$ cat config.mk
export PLATFORM = asap7
export DESIGN_NAME = tile_sequencer
export DESIGN_NICKNAME = d
export VERILOG_FILES = /design/src/rtl/tile_sequencer.sv
export SDC_FILE = /design/constraint.sdc
export NUM_CORES = 1
export LEC_CHECK = 0
export ABC_CLOCK_PERIOD_IN_PS = 330
export BUFFER_PORTS_ARGS = -buffer_cell BUFx2_ASAP7_75t_R
export CAP_MARGIN = 15
export CORE_UTILIZATION = 32
export CORNER = BC
export CTS_BUF_LIST = BUFx8_ASAP7_75t_R BUFx16f_ASAP7_75t_R
export DETAILED_ROUTE_END_ITERATION = 16
export PLACE_DENSITY = 0.53
export RECOVER_POWER = 25
export SKIP_LAST_GASP = 1
export SYNTH_ARGS = -nofsm -noshare
export SYNTH_HDL_FRONTEND = slang
export SYNTH_SLANG_ARGS = --single-unit
$ cat constraint.sdc
# times in ps, capacitances in fF
create_clock -name clk -period 330 [get_ports clk]
set_input_delay 33 -clock clk [delete_from_list [all_inputs] [get_ports clk]]
set_output_delay 33 -clock clk [all_outputs]
set_load 2 [all_outputs]
$ cat src/rtl/tile_sequencer.sv
// tile_sequencer: two-level loop sequencer. It walks a NUM_ROWS x NUM_COLS tile with the
// column index innermost. It presents one (row, col) coordinate per valid/ready transfer
// and ends each run with a one-cycle DONE pulse.
//
// Optional feature macro: TILE_SEQ_LAST_EN adds the out_last port. When set, out_last
// flags the final coordinate of the tile.
//
// Ports:
//   clk        clock, rising edge
//   reset      synchronous active-high reset
//   start      run request, sampled only while idle
//   num_rows   row count, latched on an accepted start
//   num_cols   column count, latched on an accepted start
//   busy       high while running or signalling done
//   done       one-cycle completion pulse
//   out_valid  out_row/out_col hold a valid coordinate
//   out_ready  downstream accepts the coordinate
//   out_row    current row index
//   out_col    current column index
//   out_last   final coordinate of the tile (TILE_SEQ_LAST_EN only)
module tile_sequencer #(
  parameter int ROW_BITS = 8,
  parameter int COL_BITS = 8
) (
  input  logic                clk,
  input  logic                reset,
  input  logic                start,
  input  logic [ROW_BITS-1:0] num_rows,
  input  logic [COL_BITS-1:0] num_cols,
  output logic                busy,
  output logic                done,
  output logic                out_valid,
  input  logic                out_ready,
  output logic [ROW_BITS-1:0] out_row,
  output logic [COL_BITS-1:0] out_col
`ifdef TILE_SEQ_LAST_EN
  ,
  output logic                out_last
`endif
);

  typedef enum logic [1:0] {StIdle, StRun, StDone} state_t;

  state_t              state;
  logic [ROW_BITS-1:0] rows_q;
  logic [COL_BITS-1:0] cols_q;

  logic [ROW_BITS-1:0] row_nxt;
  logic [COL_BITS-1:0] col_nxt;
  logic                row_end;
  logic                col_end;

  // Counts are nonzero whenever these are used (zero counts never enter StRun).
  always_comb begin
    row_nxt = out_row + ROW_BITS'(1);
    col_nxt = out_col + COL_BITS'(1);
    row_end = (out_row == rows_q - ROW_BITS'(1));
    col_end = (out_col == cols_q - COL_BITS'(1));
  end

  always_ff @(posedge clk) begin
    if (reset) begin
      state     <= StIdle;
      busy      <= 1'b0;
      done      <= 1'b0;
      out_valid <= 1'b0;
      out_row   <= '0;
      out_col   <= '0;
      rows_q    <= '0;
      cols_q    <= '0;
    end else begin
      unique case (state)
        StIdle: begin
          done <= 1'b0;
          if (start) begin
            rows_q  <= num_rows;
            cols_q  <= num_cols;
            out_row <= '0;
            out_col <= '0;
            busy    <= 1'b1;
            if (num_rows == '0 || num_cols == '0) begin
              state <= StDone;
              done  <= 1'b1;
            end else begin
              state     <= StRun;
              out_valid <= 1'b1;
            end
          end
        end
        StRun: begin
          if (out_ready) begin
            if (!col_end) begin
              out_col <= col_nxt;
            end else if (!row_end) begin
              out_col <= '0;
              out_row <= row_nxt;
            end else begin
              // Indices hold at the final coordinate; they clear on the way back to idle.
              state     <= StDone;
              out_valid <= 1'b0;
              done      <= 1'b1;
            end
          end
        end
        StDone: begin
          state   <= StIdle;
          done    <= 1'b0;
          busy    <= 1'b0;
          out_row <= '0;
          out_col <= '0;
        end
        default: state <= StIdle;
      endcase
    end
  end

`ifdef TILE_SEQ_LAST_EN
  // Predicts whether the coordinate loaded this edge is the final one, so out_last stays
  // aligned with the registered indices and holds under back-pressure.
  always_ff @(posedge clk) begin
    if (reset) begin
      out_last <= 1'b0;
    end else if (state == StIdle) begin
      if (start) begin
        out_last <= (num_rows == ROW_BITS'(1)) && (num_cols == COL_BITS'(1));
      end
    end else if (state == StRun) begin
      if (out_ready) begin
        if (!col_end) begin
          out_last <= row_end && (col_nxt == cols_q - COL_BITS'(1));
        end else if (!row_end) begin
          out_last <= (row_nxt == rows_q - ROW_BITS'(1)) && (cols_q == COL_BITS'(1));
        end else begin
          out_last <= 1'b0;
        end
      end
    end else begin
      out_last <= 1'b0;
    end
  end
`endif

endmodule

==> results_dict.tcl, run 1 <==
set metrics [dict create \
    reg2reg_to "out_row[3]" \
    min_period_over_period 0.7867 \
    path_buf_inv 0 \
    status "finished, final reports clean" \
    netlist_top_cells_count "37 x DFFHQNx1, 29 x INVx1, 24 x NAND2x1" \
    drt-total-wl_um 706 \
    pre_cts_ws_ps 67.82 \
    ys_types 33 \
    drt-initial-drc-count 81 \
    rsz0062_at_grt "no" \
    clk_pin_slew_ps 13 \
    crit_arrival_ps 288 \
    synth_cells 273 \
    worst_pin_slew_ps 90.32 \
    wl_m3_um 323 \
    timing.critical_path.from "cols_q[0]" \
    cts_made_buffers 5 \
    skew_ps 2.634 \
    grt_use_m2 0.1379 \
    yosysTopAreaCell "DFFHQNx1" \
    synth_ff_type "DFFHQNx1" \
    crit_path_end "out_row[3]" \
    h-tree-depth 2 \
    cts_setup_buffers 0 \
    synth_area_leaders "DFFHQNx1 31%, OA211x2 7.4%, NAND2x1 6.1%" \
    period_minus_slack_ps 259.6 \
    syn-num-nets 293 \
    peakVddDrop_mv 2.766 \
    grt_use_m3 0.1072 \
    grt_pass1_vias 2422 \
    cts_tree "built" \
    cap_violations 0 \
    netlist_area_um2 34.58 \
    grt_pass1_wl_mm 1.129 \
    gr-total-overflow 0 \
    top_level_ports 39 \
    placementRows 38 \
    r2r_start "cols_q[0]" \
    cp_max_fo 9 \
    finalSetupTns_ps 0 \
    wl_per_cell_um 1.839 \
    ant_nets 0 \
    num_antenna_cells 0 \
    clock_path_buffers 2 \
    critPathTopFamily "compound AO/OA/AOI/OAI gates" \
    rrSetupSlack_ps 70 \
    async_flop_share 0 \
    grt_max_degree 30 \
    fin_nets 327 \
    yosysMostFrequentCell "DFFHQNx1" \
    start_util 0.3251 \
    m2Wirelength_um 319 \
    dieArea_um2 153.6 \
    design.core.area_um2 106.4 \
    drv_slew 0 \
    grt.busiest_layer "M2" \
    grt.total_usage 0.05734 \
    port_buffers 38 \
    worstSetupStartpointType "flop" \
    critPathCaptureType "flop" \
    die-width_um 12.40 \
    syn2layout_area_growth_pct 14.92 \
    netlist.area_leader.share 0.3120 \
    m4_length_um 41 \
    drt_drc_violations_left 0 \
    root_buffer "BUFx8" \
    postPlaceCellArea_um2 38.71 \
    crit_cells 7 \
    dp_hpwl_um 543.3 \
    clock_latency_ps 37 \
    num-fill-cells 571 \
    path_cells "AND3x4, AND4x1, OR3x2, AO221x2, AOI211x1, OA211x2, OAI21x1" \
    vias 2607 \
    cts_resized 0 \
    synth_area_per_cell_um2 0.1267 \
    cp_slowest_cell "DFFHQNx1" \
    worst_ep_required_time_ps 358 \
    fmax_ghz 3.852 \
    yosysSeqAreaShare 0.3120 \
    ys_ff_latch 37 \
    hold_class "input port to flop" \
    yosys_warnings 1 \
    design_area_um2 39.75 \
    drive_gt1_frac 0.3864 \
    dieHeight_um 12.40 \
    fin_ws_ps 70.40 \
    dr.pass1.iters 3 \
    hold_viol_final 0 \
    grt_util_m4 0.01974 \
    power.density_mw_per_mm2 11440 \
    via_per_inst 6.789 \
    cts_hold_buf 0 \
    cpPeakStageDelay_ps 57 \
    crit_type "flop to flop" \
    slew_headroom 0.7177 \
    numClockSinks 37 \
    setup_viol 0 \
    p_leak_uw 0.02459 \
    gp_congestion 0.5304 \
    r2r_cells 7 \
]
worst reg2reg max path, stage by stage, from the launching register on:
cell and delay [ps]:
DFFHQNx1 57, AND3x4 28, AND4x1 28, OR3x2 16, AO221x2 27, AOI211x1 39
OA211x2 48, OAI21x1 10
registers in the layout, indices dropped and copies added, names as in the netlist:
name	flops
busy	1
cols_q	8
out_row	8
out_valid	1
state	2
out_col	8
rows_q	8
done	1
kinds of logic after synthesis:
family | share of synthesized area
compound gates | 0.2534
flops | 0.3120
simple gates | 0.2732
buf+inv | 0.06408
xor+xnor | 0.09739
area by class of cell:
class	count	area, um^2	share of cell area
timing repair buffer	39	2.858	0.07190
multi-input combinational	195	21.58	0.5429
inverter	29	1.268	0.03191
clock buffer	5	0.8748	0.02201
tap	76	2.216	0.05576
sequential	37	10.79	0.2715
clock inverter	3	0.1604	0.004035
cell usage in the layout, fill, tap and decap left out, types with 2 or more instances in the layout:
cell type,n
BUFx2,38
DFFHQNx1,37
INVx1,30
NAND2x1,24
OA211x2,22
AO21x1,14
NOR2x1,13
AND3x1,12
OA21x2,12
XNOR2x2,11
AND4x1,11
XOR2x2,10
AND2x2,8
OR3x1,8
AOI21x1,7
OR4x1,7
OR2x2,5
AO32x1,5
BUFx8,5
AND5x1,4
NOR3x1,3
OAI21x1,3
AOI211x1,3
AO221x1,2
OR5x1,2
AOI22x1,2
INVx2,2
routing by layer:
metal  up-vias  part of all wire
M4          27             0.058
M3          94              0.46
M1        1047                 -
M2        1439              0.45
M6           0                 0
M5           0             0.030
M7           -                 0
metrics by stage:
step / utilization / total power [uW] / hold slack [ps] / std cells
5_1_grt: 0.3736 / 469.1 / 16.04 / 384
6_report: 0.3736 / 454.7 / 16.30 / 384
4_1_cts: 0.3736 / 457.6 / 16.67 / 384
2_1_floorplan: - / 312.5 / 39.07 / 273
3_3_place_gp: 0.3639 / 327.6 / 43.28 / 376
3_5_place_dp: 0.3639 / 327.9 / 43.65 / 376
worst min-delay path by stage:
stage | endpoint | depth (start not counted) | start
6_report | cols_q[1] | 2 | num_cols[1]
5_1_grt | cols_q[5] | 2 | num_cols[5]
4_1_cts | rows_q[3] | 2 | num_rows[3]
3_5_place_dp | out_col[6] | 1 | out_col[6]
3_3_place_gp | out_valid | 1 | out_valid
2_1_floorplan | out_valid | 1 | out_valid
power breakdown:
part | internal [uW] | switching, uW | leakage (uW)
logic | 67.2 | 58.1 | 0.0177
registers | 183 | 14.4 | 0.00602
clock network | 71.2 | 61.2 | 0.000843
No activity file was read; power rests on OpenSTA's default activity.
==> inputs of run 2 (changes only) <==
--- a/config.mk
+++ b/config.mk
@@ -5,7 +5,7 @@
 export SDC_FILE = /design/constraint.sdc
 export NUM_CORES = 1
 export LEC_CHECK = 0
-export ABC_CLOCK_PERIOD_IN_PS = 330
+export ABC_CLOCK_PERIOD_IN_PS = 260
 export BUFFER_PORTS_ARGS = -buffer_cell BUFx2_ASAP7_75t_R
 export CAP_MARGIN = 15
 export CORE_UTILIZATION = 32
==> constraint.sdc (replaced) <==
# times in ps, capacitances in fF
create_clock -name clk -period 260 [get_ports clk]
set_input_delay 26 -clock clk [delete_from_list [all_inputs] [get_ports clk]]
set_output_delay 26 -clock clk [all_outputs]
set_load 2 [all_outputs]
==> run 2 against run 1 <==
Effect of this change: die area is the same; register-to-register slack lost 55 ps; clock power grew 36%; first-iteration DRC count grew 1.2%; largest cell class unchanged.
==> results_dict.tcl, run 2 (synthesis results as in run 1) <==
set metrics [dict create \
    postPlaceCellArea_um2 40.02 \
    final_common_cell "BUFx2" \
    min_period_over_period 0.9392 \
    fin_util 0.3862 \
    root_buffer "BUFx8" \
    num_antenna_cells 0 \
    dp_hpwl_um 563.5 \
    design_area_um2 41.09 \
    power_uw 597.5 \
    fin_nets 342 \
    p_leak_uw 0.02628 \
    peakVddDrop_mv 3.264 \
    cts_resized 0 \
    path_cells "AND3x4, AND4x1, OR3x2, AO221x2, AOI211x1, OA211x2, OAI21x1" \
    drt-initial-drc-count 82 \
    h-tree-depth 2 \
    setup_viol 0 \
    skew_ps 2.165 \
    grt_pass1_wl_mm 1.151 \
    critPathCaptureType "flop" \
    hold-path-cell-count 2 \
    finalSetupTns_ps 0 \
    worst_ep_required_time_ps 288 \
    cts_hold_buf 0 \
    p_clk_frac 0.300 \
    cts_made_buffers 5 \
    grt_use_m3 0.1050 \
    drt_drc_violations_left 0 \
    dieArea_um2 153.6 \
    clock_latency_ps 36 \
    via_per_inst 6.651 \
    gp_congestion 0.5309 \
    syn2layout_area_growth_pct 18.80 \
    grt_util_m4 0.01684 \
    dieHeight_um 12.40 \
    numClockSinks 37 \
    cap_violations 0 \
    design.core.area_um2 106.4 \
    cts_setup_buffers 0 \
    placementRows 38 \
    worstSetupStartpointType "flop" \
    cts_tree "built" \
    drv_slew 0 \
    port_buffers 38 \
    r2r_cells 7 \
    clk_pin_slew_ps 13 \
    worst_pin_slew_ps 98.56 \
    hold_class "input port to flop" \
    gr-total-overflow 0 \
    clock_path_buffers 2 \
    vias 2647 \
    crit_arrival_ps 272 \
    grt_use_m2 0.1468 \
    grt.busiest_layer "M2" \
    period_minus_slack_ps 244.2 \
    wl_per_cell_um 1.809 \
    cp_max_fo 7 \
    power.density_mw_per_mm2 14540 \
    status "finished, final reports clean" \
    hold_viol_final 0 \
    ant_nets 0 \
    layout_common_cells "40 x BUFx2, 37 x DFFHQNx1, 30 x INVx1, 24 x NAND2x1, 22 x OA211x2" \
    grt_max_degree 22 \
    fmax_ghz 4.095 \
    crit_type "flop to flop" \
    grt.total_usage 0.05808 \
    cp_slowest_cell "DFFHQNx1" \
    internal_power_uw 429.2 \
    top_level_ports 39 \
    start_util 0.3251 \
    drt-total-wl_um 720 \
    dr.pass1.iters 3 \
    slew_headroom 0.6920 \
    cpPeakStageDelay_ps 52 \
    p_sw_uw 168.3 \
    seqPwrFrac 0.413 \
    drive_gt1_frac 0.4130 \
    rsz0062_at_grt "no" \
    sw_frac_of_total 0.2816 \
    timing.hold.ws_ps 10.10 \
    pwr-share-comb 0.287 \
    grt_pass1_vias 2462 \
    die-width_um 12.40 \
]
-- run 2: changes by cell type in the layout (fill, tap and decap cells not counted), sizes merged --
cell and change:
BUF +16, INV -2
-- run 2: power by group through the flow --
stage / Combinational [uW] / Sequential [uW] / Clock [uW]
floorplan: 145 / 252 / 0
global route: 179 / 248 / 189
finish: 172 / 246 / 179
detailed placement: 172 / 253 / 0
CTS: 172 / 247 / 182
global placement: 172 / 253 / 0
-- run 2: path summary, 6_finish.rpt --
kind,startpoint,to,slack [ps]
min,num_cols[0],cols_q[0],10
max,cols_q[1],out_row[3],16
max reg2reg,cols_q[1],out_row[3],16
min reg2reg,out_valid,out_valid,43
-- run 2: worst max-delay path, delay by kind of cell, from the launching register on --
| kind | cells | cell delay [ps] |
|---|---|---|
| DFF | 1 | 52 |
| AOI/OAI and AO/OA | 4 | 113 |
| and+or+nand+nor | 3 | 69 |
-- run 2: cell type report --
cell class | instances | area [um^2]
Clock buffer | 6 | 1.050
Clock inverter | 1 | 0.04374
Fill cell | 561 | 65.29
Inverter | 29 | 1.268
Multi-Input combinational cell | 195 | 21.58
Sequential cell | 37 | 10.79
Tap cell | 76 | 2.216
Timing Repair Buffer | 54 | 4.141
-- run 2: metrics by stage --
stage / setup WS (ps) / std cells
2_1_floorplan: 18.72 / 273
3_3_place_gp: 12.12 / 391
3_5_place_dp: 12.13 / 391
4_1_cts: 16.22 / 398
5_1_grt: 3.907 / 398
6_report: 15.81 / 398
-- run 2: routing by layer --
| metal | up-vias | part of all wire | wire length (um) |
|---|---|---|---|
| M7 | - | 0 | 0 |
| M6 | 0 | 0 | 0 |
| M5 | 0 | 0.025 | 18 |
| M4 | 24 | 0.064 | 46 |
| M3 | 107 | 0.44 | 318 |
| M2 | 1440 | 0.47 | 336 |
| M1 | 1076 | - | - |
==> inputs of run 3 (changes only) <==
--- a/config.mk
+++ b/config.mk
@@ -5,14 +5,14 @@
 export SDC_FILE = /design/constraint.sdc
 export NUM_CORES = 1
 export LEC_CHECK = 0
-export ABC_CLOCK_PERIOD_IN_PS = 260
+export ABC_CLOCK_PERIOD_IN_PS = 210
 export BUFFER_PORTS_ARGS = -buffer_cell BUFx2_ASAP7_75t_R
 export CAP_MARGIN = 15
 export CORE_UTILIZATION = 32
 export CORNER = BC
 export CTS_BUF_LIST = BUFx8_ASAP7_75t_R BUFx16f_ASAP7_75t_R
 export DETAILED_ROUTE_END_ITERATION = 16
-export PLACE_DENSITY = 0.53
+export PLACE_DENSITY = 0.54
 export RECOVER_POWER = 25
 export SKIP_LAST_GASP = 1
 export SYNTH_ARGS = -nofsm -noshare
==> constraint.sdc (replaced) <==
# times in ps, capacitances in fF
create_clock -name clk -period 210 [get_ports clk]
set_input_delay 21 -clock clk [delete_from_list [all_inputs] [get_ports clk]]
set_output_delay 21 -clock clk [all_outputs]
set_load 2 [all_outputs]
==> run 3 against run 2 <==
Effect of this change: the flow now finishes with violations (negative setup slack); critical path type unchanged; first-iteration DRC count is 9.8% higher; utilization increased by 4.4 points; hold slack worse by 5.1 ps; register-to-register slack got worse by 37 ps; sequential power grew 24%.
==> results_dict.tcl, run 3 (synthesis results as in run 1) <==
set metrics [dict create \
    m4_length_um 46 \
    gp_congestion 0.5395 \
    pre_cts_ws_ps -33.86 \
    hold_class "input port to flop" \
    ant_nets 0 \
    rrSetupSlack_ps -21 \
    min_period_over_period 1.101 \
    num-fill-cells 576 \
    slew_headroom 0.7066 \
    gr-total-overflow 0 \
    setup_viol 18 \
    power.density_mw_per_mm2 17340 \
    r2r_cells 8 \
    dr.pass1.iters 3 \
    critPathCaptureType "flop" \
    rsz0062_at_grt "yes" \
    final_common_cell "BUFx3" \
    drt-initial-drc-count 90 \
    wl_per_cell_um 1.721 \
    top_level_ports 39 \
    worst_pin_slew_ps 93.88 \
    p_leak_uw 0.03188 \
    cts_tree "built" \
    status "finished, violations left" \
    dieHeight_um 12.40 \
    m2Wirelength_um 374 \
    crit_type "flop to flop" \
    period_minus_slack_ps 231.3 \
    layout_common_cells "56 x BUFx3, 41 x BUFx2, 34 x DFFHQNx1, 30 x INVx1, 23 x NAND2x1" \
    peakVddDrop_mv 4.007 \
    fin_ws_ps -21.25 \
    placementRows 38 \
    numClockSinks 37 \
    port_buffers 38 \
    clock_latency_ps 36 \
    fmax_ghz 4.324 \
    num_antenna_cells 0 \
    h-tree-depth 2 \
    violations "negative setup slack" \
    vias 2850 \
    skew_ps 1.617 \
    reg2reg_to "out_col[1]" \
    clk_pin_slew_ps 12 \
    timing.critical_path.from "cols_q[1]" \
    root_buffer "BUFx8" \
    drive_gt1_frac 0.5068 \
    grt_pass1_vias 2694 \
    dp_hpwl_um 587.4 \
    clock_path_buffers 2 \
    grt_pass1_wl_mm 1.240 \
    crit_path_end "out_col[1]" \
    r2r_start "cols_q[1]" \
    dieArea_um2 153.6 \
    worstSetupStartpointType "flop" \
    cp_max_fo 7 \
    drv_slew 0 \
    fin_nets 389 \
    hold_viol_final 0 \
    cts_hold_buf 0 \
    grt_max_degree 29 \
    grt.total_usage 0.06323 \
    crit_arrival_ps 260 \
    wl_m3_um 321 \
    design_area_um2 45.72 \
    cap_violations 0 \
    design.core.area_um2 106.4 \
    drt_drc_violations_left 0 \
    worst_ep_required_time_ps 239 \
    start_util 0.3251 \
    cts_made_buffers 5 \
    postPlaceCellArea_um2 44.15 \
    syn2layout_area_growth_pct 32.21 \
    via_per_inst 6.404 \
    drt-total-wl_um 766 \
    die-width_um 12.40 \
]
## run 3: final cells by class
cell class	instances	area [um^2]	area share
clock buffers	6	1.050	0.02296
clock inverters	1	0.04374	0.0009566
inverters	29	1.268	0.02774
multi-input cells	195	21.84	0.4777
flip-flops and latches	37	10.83	0.2369
well taps	76	2.216	0.04847
repair buffers	101	8.471	0.1853
## run 3: where the power goes
group          total (uW)  internal, uW  leakage (uW)  switching (uW)
sequential            304           288       0.00614            16.6
combinational         264           154        0.0248             111
clock                 224           130      0.000930            93.7
total                 793           572        0.0319             221
## run 3: worst min path at each step
stage | from | to | slack [ps] | depth (start not counted)
after floorplan | out_ready | state[0] | 31 | 2
after global placement | out_valid | out_valid | 41 | 1
after detailed placement | out_valid | out_valid | 41 | 1
after CTS | num_rows[7] | rows_q[7] | 5 | 2
after global routing | num_rows[7] | rows_q[7] | 4 | 2
final | num_rows[4] | rows_q[4] | 5 | 2
## run 3: layer usage
| metal | vias up | global-route usage | part of all wire |
|---|---|---|---|
| M3 | 104 | 0.1114 | 0.42 |
| M7 | - | 0 | 0 |
| M2 | 1549 | 0.1593 | 0.49 |
| M1 | 1170 | - | - |
| M5 | 0 | 0.02177 | 0.031 |
| M4 | 27 | 0.01921 | 0.060 |
| M6 | 0 | 0 | 0 |
## run 3: critical path: stages, from the launching register on
cell      delay, ps
DFFHQNx2         48
BUFx3            18
XOR2x2           26
AND3x1           17
OA211x2          21
BUFx3            16
AND4x1           29
OR2x2            25
OA211x2          22
## run 3: timing repair
item	4_1_cts	5_1_grt
gates resized for setup	3	0
setup buffers	5	0
pin swaps	16	6
endpoints found under the setup margin	20	20
## run 3: per-stage QoR
stage | utilization | std cells | TNS [ps] | hold WS (ps) | total power, uW
global route | 0.4298 | 445 | -401.4 | 3.919 | 815.2
CTS | 0.4302 | 445 | -271.8 | 4.923 | 797.1
detailed placement | 0.4150 | 433 | -392.8 | 41.35 | 568.0
global placement | 0.4150 | 433 | -377.9 | 40.57 | 566.9
finish | 0.4298 | 445 | -284.6 | 4.987 | 792.6
floorplan | - | 273 | -298.9 | 30.98 | 494.1
